--- src/rtl/alu_exec_seq.sv ---
// LEGv8 execute unit: decodes ALU_OP/OPCODE, computes result and NZCV behind a
// valid/ready handshake; MUL runs as a one-bit-per-cycle shift-add sequence.
module alu_exec_seq #(
  parameter  int unsigned WIDTH = 64,
  localparam int unsigned SHW   = $clog2(WIDTH)
) (
  input  logic             CLK,
  input  logic             RST_N,
  input  logic             IN_VALID,
  output logic             IN_READY,
  input  logic [10:0]      OPCODE,
  input  logic [1:0]       ALU_OP,
  input  logic [WIDTH-1:0] A,
  input  logic [WIDTH-1:0] B,
  input  logic [SHW-1:0]   SHAMT,
  output logic [3:0]       CTRL,
  output logic [WIDTH-1:0] RESULT,
  output logic [3:0]       FLAGS,
  output logic             ILLEGAL,
  output logic             BUSY,
  output logic             OUT_VALID,
  input  logic             OUT_READY
);

  localparam logic [3:0] CTRL_AND  = 4'b0000;
  localparam logic [3:0] CTRL_ORR  = 4'b0001;
  localparam logic [3:0] CTRL_ADD  = 4'b0010;
  localparam logic [3:0] CTRL_LSL  = 4'b0011;
  localparam logic [3:0] CTRL_LSR  = 4'b0100;
  localparam logic [3:0] CTRL_SUB  = 4'b0110;
  localparam logic [3:0] CTRL_PASS = 4'b0111;
  localparam logic [3:0] CTRL_MUL  = 4'b1000;
  localparam logic [3:0] CTRL_ILL  = 4'b1111;

  localparam logic [10:0] OPC_ADD = 11'b10001011000;
  localparam logic [10:0] OPC_SUB = 11'b11001011000;
  localparam logic [10:0] OPC_AND = 11'b10001010000;
  localparam logic [10:0] OPC_ORR = 11'b10101010000;
  localparam logic [10:0] OPC_LSL = 11'b11010011011;
  localparam logic [10:0] OPC_LSR = 11'b11010011010;
  localparam logic [10:0] OPC_MUL = 11'b10011011000;

  typedef enum logic [1:0] {
    S_IDLE = 2'b00,
    S_MUL  = 2'b01,
    S_DONE = 2'b10
  } state_e;

  state_e           state_q, state_d;
  logic [3:0]       ctrl_q, ctrl_d;
  logic [WIDTH-1:0] result_q, result_d;
  logic [3:0]       flags_q, flags_d;
  logic             illegal_q, illegal_d;
  logic             busy_q, busy_d;
  logic             out_valid_q, out_valid_d;
  logic [WIDTH-1:0] acc_q, acc_d;
  logic [WIDTH-1:0] mcand_q, mcand_d;
  logic [WIDTH-1:0] mplier_q, mplier_d;
  logic [SHW-1:0]   cnt_q, cnt_d;

  logic [3:0]       dec_ctrl_c;
  logic [WIDTH-1:0] alu_res_c;
  logic [3:0]       alu_flags_c;
  logic [WIDTH:0]   sum_ext_c;
  logic [WIDTH:0]   dif_ext_c;
  logic [WIDTH-1:0] acc_nxt_c;
  logic             in_ready_c;
  logic             accept_c;

  // ALU control decode
  always_comb begin
    dec_ctrl_c = CTRL_ILL;
    unique case (ALU_OP)
      2'b00: dec_ctrl_c = CTRL_ADD;
      2'b01: dec_ctrl_c = CTRL_PASS;
      2'b10: begin
        case (OPCODE)
          OPC_ADD: dec_ctrl_c = CTRL_ADD;
          OPC_SUB: dec_ctrl_c = CTRL_SUB;
          OPC_AND: dec_ctrl_c = CTRL_AND;
          OPC_ORR: dec_ctrl_c = CTRL_ORR;
          OPC_LSL: dec_ctrl_c = CTRL_LSL;
          OPC_LSR: dec_ctrl_c = CTRL_LSR;
          OPC_MUL: dec_ctrl_c = CTRL_MUL;
          default: dec_ctrl_c = CTRL_ILL;
        endcase
      end
      default: dec_ctrl_c = CTRL_ILL;
    endcase
  end

  assign sum_ext_c = {1'b0, A} + {1'b0, B};
  // Carry out of A + ~B + 1 is the unsigned A >= B indicator
  assign dif_ext_c = {1'b0, A} + {1'b0, ~B} + (WIDTH+1)'(1);

  // Single-cycle datapath; N and Z derived from the result, C/V per op
  always_comb begin
    logic c_c;
    logic v_c;
    alu_res_c = '0;
    c_c       = 1'b0;
    v_c       = 1'b0;
    case (dec_ctrl_c)
      CTRL_ADD: begin
        alu_res_c = sum_ext_c[WIDTH-1:0];
        c_c       = sum_ext_c[WIDTH];
        v_c       = (A[WIDTH-1] == B[WIDTH-1]) && (alu_res_c[WIDTH-1] != A[WIDTH-1]);
      end
      CTRL_SUB: begin
        alu_res_c = dif_ext_c[WIDTH-1:0];
        c_c       = dif_ext_c[WIDTH];
        v_c       = (A[WIDTH-1] != B[WIDTH-1]) && (alu_res_c[WIDTH-1] != A[WIDTH-1]);
      end
      CTRL_AND:  alu_res_c = A & B;
      CTRL_ORR:  alu_res_c = A | B;
      CTRL_PASS: alu_res_c = B;
      CTRL_LSL:  alu_res_c = A << SHAMT;
      CTRL_LSR:  alu_res_c = A >> SHAMT;
      default:   alu_res_c = '0;
    endcase
    if (dec_ctrl_c == CTRL_ILL) begin
      alu_flags_c = 4'b0100;
    end else begin
      alu_flags_c = {alu_res_c[WIDTH-1], (alu_res_c == '0), c_c, v_c};
    end
  end

  assign acc_nxt_c  = acc_q + (mplier_q[0] ? mcand_q : '0);
  assign in_ready_c = (state_q == S_IDLE) || ((state_q == S_DONE) && OUT_READY);
  assign accept_c   = IN_VALID && in_ready_c;

  // Next-state and registered-output logic
  always_comb begin
    state_d     = state_q;
    ctrl_d      = ctrl_q;
    result_d    = result_q;
    flags_d     = flags_q;
    illegal_d   = illegal_q;
    busy_d      = busy_q;
    out_valid_d = out_valid_q;
    acc_d       = acc_q;
    mcand_d     = mcand_q;
    mplier_d    = mplier_q;
    cnt_d       = cnt_q;

    case (state_q)
      S_IDLE, S_DONE: begin
        if ((state_q == S_DONE) && OUT_READY) begin
          state_d     = S_IDLE;
          out_valid_d = 1'b0;
        end
        if (accept_c) begin
          ctrl_d = dec_ctrl_c;
          if (dec_ctrl_c == CTRL_MUL) begin
            state_d     = S_MUL;
            busy_d      = 1'b1;
            out_valid_d = 1'b0;
            acc_d       = '0;
            mcand_d     = A;
            mplier_d    = B;
            cnt_d       = '0;
          end else begin
            state_d     = S_DONE;
            result_d    = alu_res_c;
            flags_d     = alu_flags_c;
            illegal_d   = (dec_ctrl_c == CTRL_ILL);
            out_valid_d = 1'b1;
          end
        end
      end
      S_MUL: begin
        acc_d    = acc_nxt_c;
        mcand_d  = mcand_q << 1;
        mplier_d = mplier_q >> 1;
        cnt_d    = cnt_q + SHW'(1);
        if (cnt_q == SHW'(WIDTH-1)) begin
          state_d     = S_DONE;
          busy_d      = 1'b0;
          out_valid_d = 1'b1;
          result_d    = acc_nxt_c;
          flags_d     = {acc_nxt_c[WIDTH-1], (acc_nxt_c == '0), 2'b00};
          illegal_d   = 1'b0;
        end
      end
      default: begin
        state_d     = S_IDLE;
        busy_d      = 1'b0;
        out_valid_d = 1'b0;
      end
    endcase
  end

  always_ff @(posedge CLK or negedge RST_N) begin
    if (!RST_N) begin
      state_q     <= S_IDLE;
      ctrl_q      <= '0;
      result_q    <= '0;
      flags_q     <= '0;
      illegal_q   <= 1'b0;
      busy_q      <= 1'b0;
      out_valid_q <= 1'b0;
      acc_q       <= '0;
      mcand_q     <= '0;
      mplier_q    <= '0;
      cnt_q       <= '0;
    end else begin
      state_q     <= state_d;
      ctrl_q      <= ctrl_d;
      result_q    <= result_d;
      flags_q     <= flags_d;
      illegal_q   <= illegal_d;
      busy_q      <= busy_d;
      out_valid_q <= out_valid_d;
      acc_q       <= acc_d;
      mcand_q     <= mcand_d;
      mplier_q    <= mplier_d;
      cnt_q       <= cnt_d;
    end
  end

  assign IN_READY  = in_ready_c;
  assign CTRL      = ctrl_q;
  assign RESULT    = result_q;
  assign FLAGS     = flags_q;
  assign ILLEGAL   = illegal_q;
  assign BUSY      = busy_q;
  assign OUT_VALID = out_valid_q;

endmodule

--- config.mk ---
export PLATFORM = asap7
export DESIGN_NAME = alu_exec_seq
export DESIGN_NICKNAME = d
export VERILOG_FILES = /design/src/rtl/alu_exec_seq.sv
export SDC_FILE = /design/constraint.sdc
export NUM_CORES = 2
export LEC_CHECK = 0
export BUFFER_PORTS_ARGS = -buffer_cell BUFx2_ASAP7_75t_R
export CAP_MARGIN = 5
export CORE_ASPECT_RATIO = 1.4
export CORE_MARGIN = 1.5
export CORE_UTILIZATION = 46
export CORNER = BC
export CTS_BUF_LIST = BUFx16f_ASAP7_75t_R
export DETAILED_ROUTE_END_ITERATION = 6
export RECOVER_POWER = 100
export SLEW_MARGIN = 5
export SYNTH_ARGS = -nofsm -noshare
export SYNTH_HDL_FRONTEND = slang
export SYNTH_SLANG_ARGS = --single-unit
--- constraint.sdc ---
# times in ps, capacitances in fF
create_clock -name CLK -period 720 [get_ports CLK]
set_clock_uncertainty 15 [all_clocks]
set_input_delay 72 -clock CLK [delete_from_list [all_inputs] [get_ports CLK]]
set_output_delay 72 -clock CLK [all_outputs]
set_load 10 [all_outputs]
==> flow_summary.toml <==
[clock_tree]
cts.clk_slew.worst_paths_ps = 15
h-tree-depth = 1
cts_resized = 0
cts_max_path_buffers = 3
root_buffer = "BUFx16f"
cts_tree = "done"
cts_made_buffers = 18
clock-sinks = 273
clkLatencyLatePin_ps = 66

[floorplanning]
die_w_um = 35.06
fp.coreArea_um2 = 1427
die_h_um = 47.88
num_io_pins = 227
die_area_um2 = 1678
start_util_pct = 46.39
rows = 165

[detailed_routing]
drtPass1Iterations = 5
vias_per_cell = 10.34
num_vias = 63150
route.detailed.wl_per_inst_um = 4.693
routed_wirelength_mm = 28.67
drc_errors = 0
drt_iter0_drc = 1863
ant_nets = 0

[yosys]
syn_area_um2 = 661.7
synthAdderAreaFrac_pct = 3.424
ys_seq_area_share_pct = 15.64
synth_area_per_cell_um2 = 0.1174
synth_compound_area_share_pct = 40.86
synth_flop_cell = "DFFASRHQNx1"
yosys.area_share.xor_xnor_pct = 8.533
synthSimpleGateAreaFrac_pct = 23.27
async_flop_share_pct = 100.0
netlist_instances = 5636
ys_ff_latch = 273
yosysUniqueCellTypes = 51
synth-warning-count = 1
synth_comb_area_leader = "compound AO/OA/AOI/OAI gates"

[finish]
nFillCells = 7938
areaGrowthSynthToFinish_pct = 2.232
nets = 5839
num_antenna_cells = 0
drive_above_1_share_pct = 39.07

[power]
power_leakage_nw = 445.4
cellPowerDensity_nw_per_um2 = 3570
vdd_drop_max_uv = 4077

[place]
port_buffers = 226
hpwl_mm = 23.46
place.gp.congestion = 0.7945

[global_routing]
grt_pass1_wl_mm = 37.99
grt_max_degree = 87
grt_pass1_vias = 51880
overflow = 0
track_usage_pct = 19.39

[critical_path]
worstSetupPathType = "reg2reg"
cp-start-kind = "flop"
cp_max_fo = 45
cp.required_ps = 753
cp.arrival_ps = 638
end_kind = "flop"

[status]
violations = "slew limit"
status = "complete, but fails checks"

[run]
maxCapViolCount = 0

[worst_hold_path]
worst_hold_path_type = "in2reg"

[sta]
period_needed_ps = 604.8
fin_crit_sh_pct = 84.00
clock.fmax_ghz = 1.653
finalHoldWorstSlack_ps = 14.56
worst_pin_slew_ps = 360.3
maxSlewViolCount = 113
max-slew-margin-rel_pct = -12.61
rsz0062_at_grt = "no"
finalSetupViolCount = 0
hold_violations = 0
tns_ps = 0
[routing by layer]
layer  share of wire, %  track usage, %  wire length (um)
M7                0.070         0.07601                20
M6                0.077               0                22
M5                   11           12.21              3049
M4                   13           6.812              3791
M3                   49           41.53             14150
M2                   27           33.99              7639
[power by group]
| part | leakage [nW] | internal, mW | switching, mW |
|---|---|---|---|
| sequential | 33.5 | 0.511 | 0.0316 |
| combinational | 405 | 0.556 | 0.809 |
| clock | 7.26 | 0.255 | 0.252 |
| total | 445 | 1.32 | 1.09 |
[cell usage after synthesis, drive strengths merged, types with 168 or more instances]
master / number / area, um^2
OR2: 200 / 17.50
AO21: 487 / 42.66
AOI21: 267 / 31.14
OR3: 306 / 26.80
OA21: 360 / 36.74
INV: 358 / 15.66
DFFASRHQN: 273 / 103.5
NOR2: 189 / 16.59
NAND2: 267 / 23.36
MAJ: 168 / 22.04
BUF: 526 / 39.05
AND2: 338 / 29.57
AND3: 171 / 14.96
AO22: 181 / 23.77
OA211: 340 / 39.66
XNOR2: 253 / 40.59
[registers in the layout, indices dropped and copies added (netlist names)]
signal / cells
RESULT: 64
ILLEGAL: 1
CTRL: 4
FLAGS: 3
mcand_q: 64
cnt_q: 6
mplier_q: 64
state_q: 2
acc_q: 64
BUSY: 1
[worst max-delay path, cell delays in order (launching register included)]
cell,delay (ps)
DFFASRHQNx1,82
BUFx2,50
NOR2x1,35
XNOR2x2,33
AO32x1,28
AND4x1,29
AND3x1,21
AOI211x1,35
OAI21x1,31
AO211x2,31
AND5x1,29
AND5x1,30
AND4x1,26
AND3x1,18
AO32x1,19
AO21x2,14
[metrics by stage]
step	power (mW)	std cells	utilization (%)	cell area, um^2	worst slack [ps]
after global routing	2.447	6110	47.42	676.5	114.1
after CTS	2.378	6109	47.46	677.1	173.8
final	2.415	6110	47.42	676.5	115.2
after floorplan	1.619	5908	-	673.6	95.01
after global placement	1.877	6076	46.89	669.0	137.9
after detailed placement	1.878	6076	46.89	669.0	135.8
[logic make-up (layout without fill, tap and decap cells)]
group / Yosys count / in the layout
AO/OA/AOI/OAI: 2264 / 2264
AND/OR/NAND/NOR: 1691 / 1691
buffers and inverters: 884 / 673
XOR/XNOR: 352 / 352
flip-flops: 273 / 273
adder cells (fa/ha/maj): 171 / 171
other: 1 / 273
[cells in the final DEF, fill, tap and decap left out, drive strengths merged, types with 20 or more instances in the layout]
master	synthesis	layout
AND2	338	338
AND3	171	171
AND4	84	84
AND5	25	25
AO21	487	487
AO211	23	23
AO22	181	181
AO221	106	106
AO31	24	24
AO32	82	82
AOI21	267	267
AOI211	62	62
AOI22	26	26
AOI221	34	34
BUF	526	302
DFFASRHQN	273	273
INV	358	368
MAJ	168	168
NAND2	267	267
NAND3	20	20
NOR2	189	189
OA21	360	360
OA211	340	340
OA22	31	31
OAI21	119	119
OAI22	54	54
OR2	200	200
OR3	306	306
OR4	60	60
TIEHI	1	273
XNOR2	253	253
XOR2	99	99
[cell type report]
cell class                      count  area, um^2  area share [%]
Clock buffer                       19       6.094          0.9009
Clock inverter                     13       1.925          0.2845
Inverter                          358       15.67           2.317
Multi-Input combinational cell   4478       503.4           74.41
Sequential cell                   273       103.5           15.30
Tap cell                          413       12.04           1.780
Tie cell                          273       11.94           1.765
Timing Repair Buffer              283       21.96           3.246
[what timing repair did]
item,CTS,global route
hold buffers,1,0
endpoints found under the hold margin,20,0
setup buffers,0,0
[path summary, 6_finish.rpt]
| path | start | slack, ps | end | cells after the start |
|---|---|---|---|---|
| worst max-delay path | mplier_q[0]$_DFFE_PN0P_ | 115 | FLAGS[2]$_DFFE_PN0P_ | 15 |
| worst min-delay path | OUT_READY | 15 | state_q[1]$_DFFE_PN0P_ | 3 |
| worst max register to register | mplier_q[0]$_DFFE_PN0P_ | 115 | FLAGS[2]$_DFFE_PN0P_ | 15 |
| worst min register to register | mplier_q[18]$_DFFE_PN0P_ | 24 | mplier_q[18]$_DFFE_PN0P_ | 1 |
| max in group asynchronous | RST_N | 359 | cnt_q[5]$_DFFE_PN0P_ | 3 |
| min in group asynchronous | RST_N | 58 | mplier_q[26]$_DFFE_PN0P_ | 2 |
Power figures use the tool's default switching activity.
